[config.mk]
export PLATFORM = asap7
export DESIGN_NAME = i2s_receive_flat
export DESIGN_NICKNAME = d
export VERILOG_FILES = /design/src/rtl/i2s_pkg.sv /design/src/rtl/i2s_receive_if.sv /design/src/rtl/i2s_rx_sync.sv /design/src/rtl/i2s_receive.sv /design/src/flat_wrapper.sv
export SDC_FILE = /design/constraint.sdc
export NUM_CORES = 1
export LEC_CHECK = 0
export BUFFER_PORTS_ARGS = -buffer_cell BUFx3_ASAP7_75t_R
export CELL_PAD_IN_SITES_DETAIL_PLACEMENT = 1
export CELL_PAD_IN_SITES_GLOBAL_PLACEMENT = 2
export CORE_MARGIN = 1.5
export CORE_UTILIZATION = 37
export CORNER = BC
export CTS_CLUSTER_DIAMETER = 50
export DETAILED_ROUTE_END_ITERATION = 6
export HOLD_SLACK_MARGIN = 12.0
export PLACE_DENSITY_LB_ADDON = 0.25
export SYNTH_ARGS = -nofsm -noshare
export SYNTH_HDL_FRONTEND = slang
export SYNTH_HIERARCHICAL = 1
export SYNTH_MINIMUM_KEEP_SIZE = 0
export SYNTH_SLANG_ARGS = --single-unit
[constraint.sdc]
# times in ps, capacitances in fF
create_clock -name clk -period 210 [get_ports clk]
set_input_delay 21 -clock clk [delete_from_list [all_inputs] [get_ports clk]]
set_output_delay 21 -clock clk [all_outputs]
set_load 2 [all_outputs]
[src/rtl/i2s_pkg.sv]
`default_nettype none
// ============================================================================
//  Module      : i2s_pkg
//  Description : Shared types and constants for the I2S receive path.
//  Revision    : 1.0 - initial release
// ============================================================================
package i2s_pkg;

   // Word-alignment states of the receiver.
   typedef enum logic [1:0] {
      SEARCH  = 2'd0,
      ALIGN   = 2'd1,
      RECEIVE = 2'd2
   } state_t;

   // Flops in each pin synchroniser chain.
   localparam int SYNC_STAGES = 2;

   // Word-select level for each channel.
   localparam logic CH_LEFT  = 1'b0;
   localparam logic CH_RIGHT = 1'b1;

endpackage
`default_nettype wire

[src/rtl/i2s_receive_if.sv]
`default_nettype none
// ============================================================================
//  Module      : i2s_receive_if
//  Description : I2S serial pins plus the parallel frame output of the
//                receiver. The master drives the serial pins, the slave
//                (receiver) drives the frame outputs.
//  Revision    : 1.0 - initial release
// ============================================================================
interface i2s_receive_if #(
   parameter int DATA_WIDTH = 32
);
   logic                  sck;
   logic                  ws;
   logic                  sd;
   logic [DATA_WIDTH-1:0] data_left;
   logic [DATA_WIDTH-1:0] data_right;
   logic                  valid;
   logic                  locked;

   modport master (
      output sck, ws, sd,
      input  data_left, data_right, valid, locked
   );

   modport slave (
      input  sck, ws, sd,
      output data_left, data_right, valid, locked
   );
endinterface
`default_nettype wire

[src/rtl/i2s_rx_sync.sv]
`default_nettype none
// ============================================================================
//  Module      : i2s_rx_sync
//  Description : Multi-flop synchroniser for one asynchronous pin, followed
//                by a history flop. The level output and the registered
//                rise pulse are time-aligned so that several instances can
//                be sampled together on the rise of another pin.
//  Revision    : 1.0 - initial release
// ============================================================================
module i2s_rx_sync
   import i2s_pkg::*;
#(
   parameter int STAGES = SYNC_STAGES
) (
   input  logic clk,
   input  logic rst_n,
   input  logic din,
   output logic level,
   output logic rise
);

   logic [STAGES-1:0] chain;
   logic              prev;

   // Metastability chain: the pin enters at bit 0, the settled value leaves at the top.
   always_ff @(posedge clk or negedge rst_n) begin
      if (!rst_n) begin
         chain <= '0;
      end else begin
         chain <= {chain[STAGES-2:0], din};
      end
   end

   // One cycle of history gives the rising-edge pulse, registered to stay aligned with level.
   always_ff @(posedge clk or negedge rst_n) begin
      if (!rst_n) begin
         prev <= 1'b0;
         rise <= 1'b0;
      end else begin
         prev <= chain[STAGES-1];
         rise <= chain[STAGES-1] & ~prev;
      end
   end

   assign level = prev;

endmodule
`default_nettype wire

[src/rtl/i2s_receive.sv]
`default_nettype none
// ============================================================================
//  Module      : i2s_receive
//  Description : I2S receiver. Oversamples sck/ws/sd in the clk domain,
//                acquires word alignment from ws transitions and presents
//                left-justified left/right words with a one-cycle valid
//                strobe per complete left+right frame.
//  Revision    : 1.0 - initial release
// ============================================================================
module i2s_receive
   import i2s_pkg::*;
#(
   parameter int DATA_WIDTH = 32
) (
   input  logic            clk,
   input  logic            rst_n,
   i2s_receive_if.slave    bus
);

   localparam int CNT_W = $clog2(DATA_WIDTH + 1);

   state_t                state;
   state_t                state_nx;

   logic                  sck_rise;
   logic                  sck_level;
   logic                  ws_s;
   logic                  sd_s;
   logic                  ws_rise;
   logic                  sd_rise;
   logic                  unused_sync;

   logic                  primed;
   logic                  ws_d1;
   logic                  ws_d2;
   logic                  word_start;
   logic                  word_end;

   logic [DATA_WIDTH-1:0] shreg;
   logic [DATA_WIDTH-1:0] shreg_nx;
   logic [DATA_WIDTH-1:0] msb_bit;
   logic [CNT_W-1:0]      cnt;
   logic [CNT_W-1:0]      cnt_base;
   logic [CNT_W-1:0]      cnt_nx;
   logic                  left_seen;

   logic [DATA_WIDTH-1:0] left_word;
   logic [DATA_WIDTH-1:0] right_word;
   logic                  frame_valid;
   logic                  lock_flag;

   i2s_rx_sync #(.STAGES(SYNC_STAGES)) u_sync_sck (
      .clk   (clk),
      .rst_n (rst_n),
      .din   (bus.sck),
      .level (sck_level),
      .rise  (sck_rise)
   );

   i2s_rx_sync #(.STAGES(SYNC_STAGES)) u_sync_ws (
      .clk   (clk),
      .rst_n (rst_n),
      .din   (bus.ws),
      .level (ws_s),
      .rise  (ws_rise)
   );

   i2s_rx_sync #(.STAGES(SYNC_STAGES)) u_sync_sd (
      .clk   (clk),
      .rst_n (rst_n),
      .din   (bus.sd),
      .level (sd_s),
      .rise  (sd_rise)
   );

   // Only the sck edge and the ws/sd levels are needed.
   assign unused_sync = &{1'b0, sck_level, ws_rise, sd_rise};

   // State register.
   always_ff @(posedge clk or negedge rst_n) begin
      if (!rst_n) begin
         state <= SEARCH;
      end else begin
         state <= state_nx;
      end
   end

   // Next state and word boundary decode. The very first sck rise after
   // reset only primes ws_d1, so the reset value of ws cannot fake a transition.
   always_comb begin
      state_nx   = state;
      word_start = 1'b0;
      word_end   = sck_rise && (state != SEARCH) && (ws_s != ws_d1);
      case (state)
         SEARCH: begin
            if (sck_rise && primed && (ws_s != ws_d1)) begin
               state_nx = ALIGN;
            end
         end
         ALIGN: begin
            if (sck_rise) begin
               state_nx   = RECEIVE;
               word_start = 1'b1;
            end
         end
         RECEIVE: begin
            if (sck_rise && (ws_d1 != ws_d2)) begin
               word_start = 1'b1;
            end
         end
         default: begin
            state_nx = SEARCH;
         end
      endcase
   end

   // Shift-register update for the bit on this sck rise: a word start
   // restarts from an empty word, bits past DATA_WIDTH are dropped.
   always_comb begin
      shreg_nx = word_start ? '0 : shreg;
      cnt_base = word_start ? '0 : cnt;
      cnt_nx   = cnt_base;
      msb_bit  = {sd_s, {(DATA_WIDTH-1){1'b0}}};
      if (cnt_base < CNT_W'(DATA_WIDTH)) begin
         shreg_nx = shreg_nx | (msb_bit >> cnt_base);
         cnt_nx   = cnt_base + 1'b1;
      end
   end

   // Bit capture, ws history, word commit and frame strobe.
   always_ff @(posedge clk or negedge rst_n) begin
      if (!rst_n) begin
         primed      <= 1'b0;
         ws_d1       <= 1'b0;
         ws_d2       <= 1'b0;
         shreg       <= '0;
         cnt         <= '0;
         left_seen   <= 1'b0;
         left_word   <= '0;
         right_word  <= '0;
         frame_valid <= 1'b0;
         lock_flag   <= 1'b0;
      end else begin
         frame_valid <= 1'b0;
         if (sck_rise) begin
            primed <= 1'b1;
            ws_d1  <= ws_s;
            ws_d2  <= ws_d1;
            if (state != SEARCH) begin
               shreg <= shreg_nx;
               cnt   <= cnt_nx;
            end
            if (state == ALIGN) begin
               lock_flag <= 1'b1;
            end
            if (word_end) begin
               if (ws_d1 == CH_LEFT) begin
                  left_word <= shreg_nx;
                  left_seen <= 1'b1;
               end else if (ws_d1 == CH_RIGHT) begin
                  right_word <= shreg_nx;
                  if (left_seen) begin
                     frame_valid <= 1'b1;
                     left_seen   <= 1'b0;
                  end
               end
            end
         end
      end
   end

   assign bus.data_left  = left_word;
   assign bus.data_right = right_word;
   assign bus.valid      = frame_valid;
   assign bus.locked     = lock_flag;

endmodule
`default_nettype wire
[src/flat_wrapper.sv]
// flat-port wrapper written by rule: the top's interface ports become plain ports
module i2s_receive_flat import i2s_pkg::*;
#(
   parameter int DATA_WIDTH = 32
)
  (clk, rst_n, bus_sck, bus_ws, bus_sd, bus_data_left, bus_data_right, bus_valid, bus_locked);
  i2s_receive_if #(.DATA_WIDTH(DATA_WIDTH)) bus_i ();
  input  logic clk;
  input  logic rst_n;
  input wire logic [$bits(bus_i.sck)-1:0] bus_sck;
  input wire logic [$bits(bus_i.ws)-1:0] bus_ws;
  input wire logic [$bits(bus_i.sd)-1:0] bus_sd;
  output wire logic [$bits(bus_i.data_left)-1:0] bus_data_left;
  output wire logic [$bits(bus_i.data_right)-1:0] bus_data_right;
  output wire logic [$bits(bus_i.valid)-1:0] bus_valid;
  output wire logic [$bits(bus_i.locked)-1:0] bus_locked;
  assign bus_i.sck = bus_sck;
  assign bus_i.ws = bus_ws;
  assign bus_i.sd = bus_sd;
  assign bus_data_left = bus_i.data_left;
  assign bus_data_right = bus_i.data_right;
  assign bus_valid = bus_i.valid;
  assign bus_locked = bus_i.locked;
  i2s_receive #(.DATA_WIDTH(DATA_WIDTH)) u_core (.clk(clk), .rst_n(rst_n), .bus(bus_i));
endmodule
; After elaboration in Yosys (flattened, before gate mapping)
; Cells that the tools add are included.
[op_classes]
addsub = 1
mul = 0
n_div = 0
order_cmp = 1
eq_ne = 6
shifts = 1
muxes = 15
bitwise = 5
n_reduce_logical = 13
[ops]
columns = op, count
row1 = $mux 32, 2
row2 = $or 32x32->32, 1
row3 = $shr 32x6->32, 1
row4 = $mux 6, 2
row5 = $reduce_and 3->1, 3
row6 = $mux 1, 7
row7 = $add 6x1->6 const B, 1
row8 = $lt 6x6->1 const B, 1
row9 = $pmux 2 s3, 1
row10 = $reduce_and 2->1, 3
row11 = $logic_and 1x1->1, 5
row12 = $mux 2, 2
row13 = $not 1->1, 3
row14 = $eq 2x1->1 const B, 1
row15 = $eq 2x2->1 const B, 1
row16 = $logic_not 2->1, 1
row17 = $ne 1x1->1, 2
row18 = $ne 2x1->1 const B, 1
row19 = $ne 2x2->1 const B, 1
row20 = $pmux 1 s2, 1
row21 = $reduce_bool 2->1, 1
row22 = $and 1x1->1, 1
[totals]
ff_bits = 120
latch_bits = 0
ram_bits = 0
rom_bits = 0
inputBits = 5
output_inout_bits = 66
wordCells = 60
memories = 0

; Longest topological paths before layout
; Gate-level depths: netlist (run 1).
[depth]
ltp_word = 8
mapped_depth = 10
depth_no_buf = 6

; By module
; Netlist (run 1), hierarchy kept.
[by_module_without_submodules]
columns = module, instances, cells_per_inst, area_each_um2, seq_area_each_um2
row1 = i2s_receive, 1, 534, 81.036, 41.699
row2 = i2s_rx_sync, 3, 10, 1.925, 1.516

; Worst setup path after synthesis (run 1)
; Ideal clock, no wire load.
[synth_path]
path_kind = register -> register
start = reg u_core.u_sync_sck.rise
end = reg u_core.left_word[12], in the netlist u_core/bus.data_left[12]
setup_time_ps = 14.7
t_arrival_ps = 197.3
required_time_ps = 195.3
setup_slack_ps = -1.9
path_stages_with_launch = 10
path_buffers = 3
period_less_slack_ps = 211.9
path_cell_list = DFFASRHQNx1 -> INVx1 -> BUFx6f -> INVx3 -> OR3x1 -> BUFx3 -> AND4x1 -> BUFx2 -> AO221x1 -> OA21x2
[synth_via]
elab_chain_cells = 7
word_cells_on_any_way = 13
cone_classes = order compare (1) / shift (1) / mux (6) / bitwise (1) / reduce/logical (4)
[synth_rtl]
columns = element, line
row1 = from (decl), i2s_rx_sync.sv:19  ; output logic rise
row2 = from (signal assigned), i2s_rx_sync.sv:41  ; rise <= chain[STAGES-1] & ~prev;
row3 = $logic_and 1x1->1, i2s_receive.sv:107  ; if (sck_rise && (ws_d1 != ws_d2)) begin
row4 = $mux 1, i2s_receive.sv:107
row5 = $pmux 1 s2, i2s_receive.sv:94  ; case (state)
row6 = $mux 6, i2s_receive.sv:121  ; cnt_base = word_start ? '0 : cnt;
row7 = $shr 32x6->32, i2s_receive.sv:125  ; shreg_nx = shreg_nx | (msb_bit >> cnt_base);
row8 = $or 32x32->32, i2s_receive.sv:125
row9 = $mux 32, i2s_receive.sv:124  ; if (cnt_base < CNT_W'(DATA_WIDTH)) begin
row10 = to (signal assigned), i2s_receive.sv:158  ; left_word <= shreg_nx;
row11 = to (decl), i2s_receive.sv:47  ; logic [DATA_WIDTH-1:0] left_word;
; Parallel ways exist; a longest one is shown, timed or not.
; A chain may end at the register's enable or synchronous reset.

; Final worst setup path (run 1)
[layout_path]
start = reg u_core.ws_d1
end = reg u_core.right_word[6], in the netlist u_core/bus.data_right[6]
[layout_via]
elab_chain_cells = 8
word_cells_on_any_way = 13
cone_classes = order compare (1) / eq/ne (2) / shift (1) / mux (5) / bitwise (1) / reduce/logical (3)
[layout_rtl]
columns = element, line
row1 = from (decl), i2s_receive.sv:34  ; logic ws_d1;
row2 = from (signal assigned), i2s_receive.sv:147  ; ws_d1 <= ws_s;
row3 = $ne 1x1->1, i2s_receive.sv:107
row4 = $logic_and 1x1->1, i2s_receive.sv:107
row5 = $mux 1, i2s_receive.sv:107
row6 = $pmux 1 s2, i2s_receive.sv:94
row7 = $mux 6, i2s_receive.sv:121
row8 = $shr 32x6->32, i2s_receive.sv:125
row9 = $or 32x32->32, i2s_receive.sv:125
row10 = $mux 32, i2s_receive.sv:124
row11 = to (signal assigned), i2s_receive.sv:161  ; right_word <= shreg_nx;
row12 = to (decl), i2s_receive.sv:48  ; logic [DATA_WIDTH-1:0] right_word;
; Parallel ways exist; a longest one is shown, timed or not.

==> run_results.csv, run 1 <==
group,metric,value,unit
run_status,run_status,"complete, no violations",
clocking,clk_pin_slew,12,ps
floorplanning,dieArea,332,um2
critical_path,cp-end-kind,"flip-flop",
routing,route.detailed.drc,0,
clocking,h-tree-depth,4,
layout,fin_util,49.4,%
power_and_ir_drop,p_total,3.68,mW
critical_path,cp.required,256,ps
global_routing,grt_max_degree,36,
critical_path,crit_fanout,4,
placement,dpl.hpwl,1510,um
timing,rsz0062_at_grt,"true",
critical_path,crit_type,"flip-flop to flip-flop",
timing,finalSetupViolCount,0,
floorplanning,core_area,225,um2
clocking,clockRootBuffer,"BUFx4",
clocking,clk_path_buf_depth,2,
critical_path,arrival,256,ps
routing,drtIter0Drc,173,
critical_path,critical_path.cell_chain,"BUFx3 -> XOR2x2 -> AND4x2 -> OR5x1 -> BUFx3 -> OR2x2 -> AOI22x1",
layout,nets,814,
timing,slew_headroom,73.5,%
routing,routed.top_layer,"M5",
logic_synthesis,synthCells,557,
critical_path,path_delay_family,"simple AND/OR/NAND/NOR gates",
timing,finalHoldViolCount,0,
global_routing,grt.overflow.total,0,
floorplanning,start_util,38.0,%
layout,syn_to_final_growth,29.9,%
critical_path,slowest_delay,48,ps
logic_synthesis,avgSynthCellArea,0.154,um2
timing,period_share,99.9,%
routing,vias_per_cell,6.68,
critical_path,cp-start-kind,"flip-flop",
timing,tns,0,ps
critical_path,crit_slowest_cell,"DFFASRHQNx1",
placement,placed_area,102,um2
placement,port_buffers,70,
logic_synthesis,yosysWarnings,36,
layout,n_antenna_cell,0,
routing,ant_nets,0,
timing,tightestPinTransition,84.9,ps
routing,dr_wl_m4,143,um
timing,drv_slew,0,
logic_synthesis,syn_area,85.6,um2
hold_path,hold_class,"input pin to flip-flop",
job,max_cap_violations,0,
power_and_ir_drop,max-vdd-ir-drop,7.49,mV
routing,via_count,6224,
global_routing,grt_util_all_layers,7.84,%
timing,fmax,4770,MHz
clocking,cts_sinks,120,
clocking,clk_latency,63,ps
floorplanning,io_pins,71,
global_routing,grt_pass1_wl,3270,um
layout,drive_gt1_share,36.9,%
power_and_ir_drop,p_leak,59.5,nW
critical_path,cp_common_cell,"BUFx3",
routing,routedLengthm2,836,um
placement,gp_congestion,0.559,
routing,drt_wl_total,2090,um
clocking,cts_buffers,17,
routing,m3_length,1070,um
floorplanning,die_x,18.2,um
floorplanning,num_rows,55,
layout,final_area,111,um2
timing,finalClockSkew,5.22,ps
routing,first_pass_iters,4,
critical_path,worst-path-buf-inv,2,
power_and_ir_drop,power.density,33100,nW/um2
timing,period_minus_slack,210,ps
floorplanning,die_h,18.2,um
routing,wl_per_cell,2.24,um
global_routing,grt_pass1_vias,5977,
clocking,cts_tree,"done",
-- worst paths after layout --
check                                     startpoint                   endpoint  slack [ps]  depth (start not counted)
hold reg to reg            u_core/u_sync_sd/chain[0]  u_core/u_sync_sd/chain[1]          29                          1
min in group asynchronous                      rst_n           u_core/left_seen          21                          6
setup reg to reg                        u_core/ws_d1   u_core/bus.data_right[6]         0.3                          7
setup / recovery                        u_core/ws_d1   u_core/bus.data_right[6]         0.3                          7
hold / removal                                bus_sd  u_core/u_sync_sd/chain[0]          16                          6
max in group asynchronous                      rst_n            u_core/state[1]         145                          7
-- per-stage QoR --
step                      hold slack, ps  std cells  setup WS, ps
after floorplan                     4.10        673         0.271
after CTS                           13.6        923        0.0170
after global routing                13.3        932         -5.42
final                               15.8        932         0.301
after detailed placement            21.3        870          1.14
after global placement              21.3        870          3.10
-- report_power, final --
group,leakage [nW],internal [mW],switching (mW),total (mW)
Combinational,41.4,0.698,0.675,1.37
Sequential,13.2,1.07,0.202,1.27
Clock,5.01,0.680,0.360,1.04
Total,59.5,2.45,1.24,3.68
-- registers in the layout, indices dropped and copies added, names as in the netlist, 2 cells and up --
signal,cells
u_core/shreg,32
u_core/u_sync_sd/chain,2
u_core/u_sync_ws/chain,2
u_core/state,2
u_core/cnt,6
u_core/bus.data_left,32
u_core/u_sync_sck/chain,2
u_core/bus.data_right,32
-- metal layers --
layer  vias up  track usage [%]
M5           0             1.76
M2        3573             18.0
M4          52             2.07
M3         309             16.3
M6           0                0
M1        2290                -
M7           -                0
-- layout by cell type (no fill, tap or decap), drive strengths merged, types with 3 or more instances in the layout --
| cell | count |
|---|---|
| AND2 | 22 |
| AND3 | 9 |
| AND4 | 12 |
| AND5 | 3 |
| AO21 | 22 |
| AO221 | 10 |
| AO32 | 20 |
| AOI21 | 12 |
| AOI22 | 32 |
| BUF | 187 |
| DFFASRHQN | 120 |
| INV | 113 |
| NAND2 | 19 |
| NOR2 | 5 |
| OA21 | 57 |
| OA211 | 6 |
| OAI22 | 10 |
| OR2 | 3 |
| OR3 | 10 |
| OR4 | 13 |
| OR5 | 4 |
| TIEHI | 120 |
| XNOR2 | 4 |
-- worst reg2reg max path, stage by stage (launching register included) --
cell         delay, ps
DFFASRHQNx1         48
BUFx3               19
XOR2x2              18
AND4x2              15
OR5x1               43
BUFx3               21
OR2x2               19
AOI22x1             11
-- layout make-up --
cell class / count / area, um2
fillers: 1460 / 114
flip-flops and latches: 120 / 45.5
multi-input cells: 282 / 31.9
repair buffers: 159 / 15.0
tie cells: 120 / 5.25
clock buffers: 28 / 5.16
inverters: 109 / 4.94
well taps: 110 / 3.21
clock inverters: 4 / 0.321
-- timing repair --
item                       CTS  global route
setup endpoints to repair   11            68
gates resized for setup      1            24
pin swaps                    1            11
hold endpoints to repair   121             0
hold buffers                21             0
setup buffers                0             9
Power figures use the tool's default switching activity.
==> inputs of run 2 (changes only) <==
--- a/config.mk
+++ b/config.mk
@@ -5,11 +5,9 @@
 export SDC_FILE = /design/constraint.sdc
 export NUM_CORES = 1
 export LEC_CHECK = 0
-export BUFFER_PORTS_ARGS = -buffer_cell BUFx3_ASAP7_75t_R
-export CELL_PAD_IN_SITES_DETAIL_PLACEMENT = 1
-export CELL_PAD_IN_SITES_GLOBAL_PLACEMENT = 2
+export BUFFER_PORTS_ARGS = -buffer_cell BUFx4_ASAP7_75t_R
 export CORE_MARGIN = 1.5
-export CORE_UTILIZATION = 37
+export CORE_UTILIZATION = 45
 export CORNER = BC
 export CTS_CLUSTER_DIAMETER = 50
 export DETAILED_ROUTE_END_ITERATION = 6
==> run 2 against run 1 <==
Effect of this change:
- the flow now finishes with violations (negative setup slack)
- non-clock buffer count shrank 13
- clock skew shrank 1.6 ps
- flip-flop and latch count is the same
- sequential power is essentially flat
- power grew 0.61%
- register-to-register slack lost 2 ps
- routed wire length shrank 9.6%
- global-route usage grew 0.24 points
- die area shrank 15%
- sequential share of layout area grew 0.53 points
- core utilization grew 9.7 points
- count of clock-buffer cells in the layout is the same
- critical path type unchanged
- critical endpoint is now u_core/bus.data_left[21]
- largest power group unchanged
==> run_results.csv, run 2 (synthesis gave the netlist of run 1 again) <==
group,metric,value,unit
floorplanning,io_pins,71,
clocking,clk_latency,61,ps
critical_path,cp-end-kind,"flip-flop",
layout,n_antenna_cell,0,
critical_path,cp.required,254,ps
floorplanning,core_area,186,um2
routing,ant_nets,0,
clocking,clk_path_buf_depth,2,
timing,finalClockSkew,3.61,ps
hold_path,hold_start,"bus_sd",
power_and_ir_drop,max-vdd-ir-drop,7.71,mV
global_routing,grt.overflow.total,0,
timing,period_minus_slack,212,ps
run_status,violations,"negative setup slack",
global_routing,grt_pass1_vias,5702,
placement,dpl.hpwl,1370,um
layout,drive_gt1_share,34.3,%
placement,gp_congestion,0.623,
job,max_cap_violations,0,
global_routing,m4_usage,2.19,%
timing,rsz0062_at_grt,"true",
global_routing,grt_max_degree,48,
floorplanning,die_h,16.8,um
critical_path,r2r_cells,6,
critical_path,rr_endpoint,"u_core/bus.data_left[21]",
critical_path,crit_fanout,18,
layout,syn_to_final_growth,28.3,%
hold_path,holdPathStages,6,
routing,route.detailed.drc,0,
floorplanning,start_util,46.1,%
clocking,cts_tree,"done",
hold_path,whs_endpoint,"u_core/u_sync_sd/chain[0]",
routing,via_count,6223,
global_routing,top_usage_layer,"M2",
clocking,clockRootBuffer,"BUFx4",
layout,nets,802,
layout,fin_util,59.1,%
clocking,h-tree-depth,4,
run_status,run_status,"complete, but fails checks",
timing,drv_slew,0,
timing,finalSetupViolCount,8,
clocking,cts_sinks,120,
floorplanning,die_x,16.8,um
global_routing,grt_util_all_layers,8.08,%
clocking,clk_pin_slew,11,ps
timing,tightestPinTransition,85.6,ps
critical_path,r2r_setup_slack,-2,ps
placement,port_buffers,70,
layout,fill_cells,944,
global_routing,grt_pass1_wl,2960,um
layout,final_cell_mix,"DFFASRHQNx1, TIEHIx1, INVx1",
global_routing,use_m2,18.3,%
timing,period_share,101,%
timing,slew_headroom,73.3,%
routing,drt_wl_total,1890,um
global_routing,m3_usage,16.6,%
routing,vias_per_cell,6.84,
hold_path,hold_class,"input pin to flip-flop",
floorplanning,dieArea,282,um2
clocking,cts_buffers,17,
routing,wl_per_cell,2.08,um
critical_path,cp-start-kind,"flip-flop",
power_and_ir_drop,p_leak,56.7,nW
timing,finalHoldViolCount,0,
routing,first_pass_iters,6,
timing,setup_ws,-1.56,ps
power_and_ir_drop,power.density,33700,nW/um2
timing,fmax,4730,MHz
floorplanning,num_rows,50,
routing,drtIter0Drc,177,
critical_path,arrival,256,ps
critical_path,reg2reg_from,"u_core/ws_d2",
critical_path,crit_type,"flip-flop to flip-flop",
power_and_ir_drop,p_total,3.71,mW
## run 2: repair_timing
item / 4_1_cts / 5_1_grt
resized for setup: 1 / 2
endpoints found under the setup margin: 14 / 51
pin swaps: 1 / 7
setup buffers: 0 / 6
gates cloned: 0 / 2
hold buffers: 19 / 1
hold endpoints to repair: 122 / 1
## run 2: final cells by class
cell class                      count  area (um2)  area share [%]
Clock buffer                       28        5.23            4.77
Clock inverter                      4       0.292           0.265
Inverter                          109        4.93            4.49
Multi-Input combinational cell    283        31.4            28.6
Sequential cell                   120        45.5            41.4
Tap cell                          100        2.92            2.65
Tie cell                          120        5.25            4.78
Timing Repair Buffer              146        14.4            13.1
## run 2: power breakdown
group / total, mW / switching [mW] / internal [mW]
clock: 1.05 / 0.354 / 0.694
sequential: 1.28 / 0.206 / 1.07
combinational: 1.38 / 0.644 / 0.739
total: 3.71 / 1.20 / 2.50
## run 2: worst max-delay path by stage
stage / start / endpoint / slack, ps
global placement: u_core/ws_d2 / u_core/bus.data_right[2] / 4
CTS: u_core/ws_d2 / u_core/bus.data_right[27] / 0.006
finish: u_core/ws_d2 / u_core/bus.data_left[21] / -2
detailed placement: u_core/ws_d2 / u_core/bus.data_right[27] / 0.5
global route: u_core/ws_d2 / u_core/shreg[19] / -4
floorplan: u_core/u_sync_sck/rise / u_core/bus.data_right[11] / 0.3
## run 2: metal layers
metal / up-vias / routed length, um
M1: 2267 / -
M2: 3469 / 681
M3: 425 / 974
M4: 62 / 189
M5: 0 / 47
M6: 0 / 0
M7: - / 0
## run 2: through the flow
stage	setup slack [ps]	setup TNS, ps	hold slack, ps	cell area, um2	cells
after global routing	-3.63	-32.8	20.3	110	910
after floorplan	0.271	0	4.10	90.7	673
after global placement	3.94	0	27.3	102	850
after CTS	0.00625	0	17.2	109	901
final	-1.56	-7.37	23.8	110	910
after detailed placement	0.501	0	27.3	102	850
## run 2: critical path, cell delays in order (launching register included)
cell         delay [ps]
DFFASRHQNx1          50
XNOR2x1              20
OR4x1                21
NAND2x1              24
BUFx6f               26
OR4x1                34
AOI22x1              13
==> inputs of run 3 (changes only) <==
==> constraint.sdc (replaced) <==
# times in ps, capacitances in fF
create_clock -name clk -period 220 [get_ports clk]
set_input_delay 22 -clock clk [delete_from_list [all_inputs] [get_ports clk]]
set_output_delay 22 -clock clk [all_outputs]
set_load 2 [all_outputs]
==> run 3 against run 2 <==
Effect of this change:
- the flow now finishes without violations
- critical path depth up 1
- setup slack gained 6.0 ps
- clock power down 8%
- count of clock-buffer cells in the layout is 1 lower
- power fell by 6.4%
- maximum frequency down 1.9%
- via count grew 1.1%
- worst hold slack improved by 0.29 ps
- largest cell class unchanged
==> run_results.csv, run 3 (synthesis gave the netlist of run 1 again) <==
group,metric,value,unit
clocking,cts_buffers,17,
floorplanning,dieArea,282,um2
layout,final_area,108,um2
layout,final_cell_mix,"DFFASRHQNx1, TIEHIx1, INVx1",
floorplanning,num_rows,50,
placement,gp_congestion,0.599,
global_routing,grt_pass1_vias,5622,
placement,port_buffers,70,
floorplanning,start_util,46.1,%
clocking,clk_latency,62,ps
clocking,clockRootBuffer,"BUFx4",
layout,n_antenna_cell,0,
placement,dpl.cell_count,849,
floorplanning,die_x,16.8,um
timing,fmax,4640,MHz
routing,first_pass_iters,4,
clocking,clk_path_buf_depth,2,
power_and_ir_drop,max-vdd-ir-drop,8.79,mV
global_routing,grt_max_degree,48,
hold_path,hold_class,"input pin to flip-flop",
critical_path,reg2reg_from,"u_core/state[0]",
layout,drive_gt1_share,33.5,%
layout,nets,793,
timing,tightestPinTransition,170,ps
hold_path,holdPathStages,6,
power_and_ir_drop,power.density,32000,nW/um2
floorplanning,core_area,186,um2
floorplanning,io_pins,71,
floorplanning,die_h,16.8,um
clocking,cts_tree,"done",
routing,drtIter0Drc,183,
timing,drv_slew,0,
layout,fin_util,58.3,%
critical_path,arrival,269,ps
clocking,h-tree-depth,4,
critical_path,cp-end-kind,"flip-flop",
timing,finalClockSkew,4.40,ps
critical_path,crit_type,"flip-flop to flip-flop",
critical_path,rr_endpoint,"u_core/bus.data_left[3]",
timing,finalHoldViolCount,0,
run_status,run_status,"complete, no violations",
routing,ant_nets,0,
placement,placed_area,102,um2
clocking,cts_sinks,120,
routing,via_count,6292,
layout,syn_to_final_growth,26.6,%
critical_path,cp.required,273,ps
hold_path,whs_endpoint,"u_core/u_sync_sd/chain[0]",
critical_path,crit_fanout,18,
clocking,post-cts-setup-buffer-count,0,
timing,rsz0062_at_grt,"true",
job,max_cap_violations,0,
routing,vias_per_cell,6.98,
critical_path,cp-start-kind,"flip-flop",
critical_path,r2r_cells,7,
critical_path,r2r_setup_slack,4,ps
global_routing,grt_pass1_wl,3010,um
layout,fin_cells,901,
timing,period_share,98.0,%
hold_path,hold_start,"bus_sd",
global_routing,grt.overflow.total,0,
timing,period_minus_slack,216,ps
power_and_ir_drop,p_leak,54.4,nW
placement,dpl.hpwl,1370,um
timing,tns,0,ps
routing,drt_wl_total,1880,um
timing,slew_headroom,46.8,%
timing,finalSetupViolCount,0,
global_routing,grt_util_all_layers,8.21,%
routing,wl_per_cell,2.09,um
routing,route.detailed.drc,0,
clocking,clk_pin_slew,10,ps
## run 3: cell types whose count changed in the layout (fill, tap and decap cells not counted), moves of 2 or more
| cell | before | now |
|---|---|---|
| BUFx3 | 42 | 39 |
| BUFx2 | 25 | 23 |
| BUFx8 | 1 | 4 |
| BUFx12 | 6 | 3 |
| BUFx6f | 12 | 8 |
## run 3: per-stage QoR
| step | power (mW) | hold WS, ps | setup slack [ps] |
|---|---|---|---|
| finish | 3.47 | 24.1 | 4.44 |
| CTS | 3.48 | 12.6 | 6.89 |
| detailed placement | 2.51 | 28.3 | 9.71 |
| floorplan | 2.00 | 5.10 | 8.07 |
| global route | 3.58 | 21.3 | -0.664 |
| global placement | 2.50 | 28.2 | 12.8 |
## run 3: power breakdown
group	leakage, nW	internal (mW)	switching, mW
clock network	4.88	0.629	0.339
registers	13.2	1.02	0.191
logic	36.4	0.675	0.615
total	54.4	2.33	1.14
## run 3: final cells by class
| type | instances | area (um2) |
|---|---|---|
| tie cells | 120 | 5.25 |
| repair buffers | 138 | 13.3 |
| well taps | 100 | 2.92 |
| flip-flops and latches | 120 | 45.5 |
| inverters | 109 | 4.93 |
| clock buffers | 27 | 4.99 |
| clock inverters | 5 | 0.365 |
| fillers | 951 | 77.5 |
| multi-input cells | 282 | 31.2 |
## run 3: worst max-delay path by stage
| stage | start | endpoint | slack, ps |
|---|---|---|---|
| global placement | u_core/ws_d2 | u_core/bus.data_left[21] | 13 |
| CTS | u_core/ws_d2 | u_core/bus.data_left[21] | 7 |
| floorplan | u_core/u_sync_sck/rise | u_core/bus.data_left[12] | 8 |
| detailed placement | u_core/ws_d2 | u_core/bus.data_left[21] | 10 |
| finish | u_core/state[0] | u_core/bus.data_left[3] | 4 |
| global route | u_core/ws_d1 | u_core/bus.data_right[9] | -0.7 |
## run 3: critical path, cell delays in order (launching register included)
cell,delay [ps]
DFFASRHQNx1,51
INVx1,15
OR4x1,36
NAND2x1,25
BUFx6f,25
BUFx3,22
OA21x2,18
AOI22x1,9
## run 3: what timing repair did
item	4_1_cts	5_1_grt
hold buffers	19	1
setup endpoints to repair	0	9
endpoints found under the hold margin	50	3
resized for setup	0	1
## run 3: layer usage
layer	up-vias	routed length, um	GRT usage [%]
M1	2248	-	-
M2	3516	685	19.0
M3	471	946	16.4
M4	57	200	2.63
M5	0	49	2.08
M6	0	0	0
M7	-	0	0
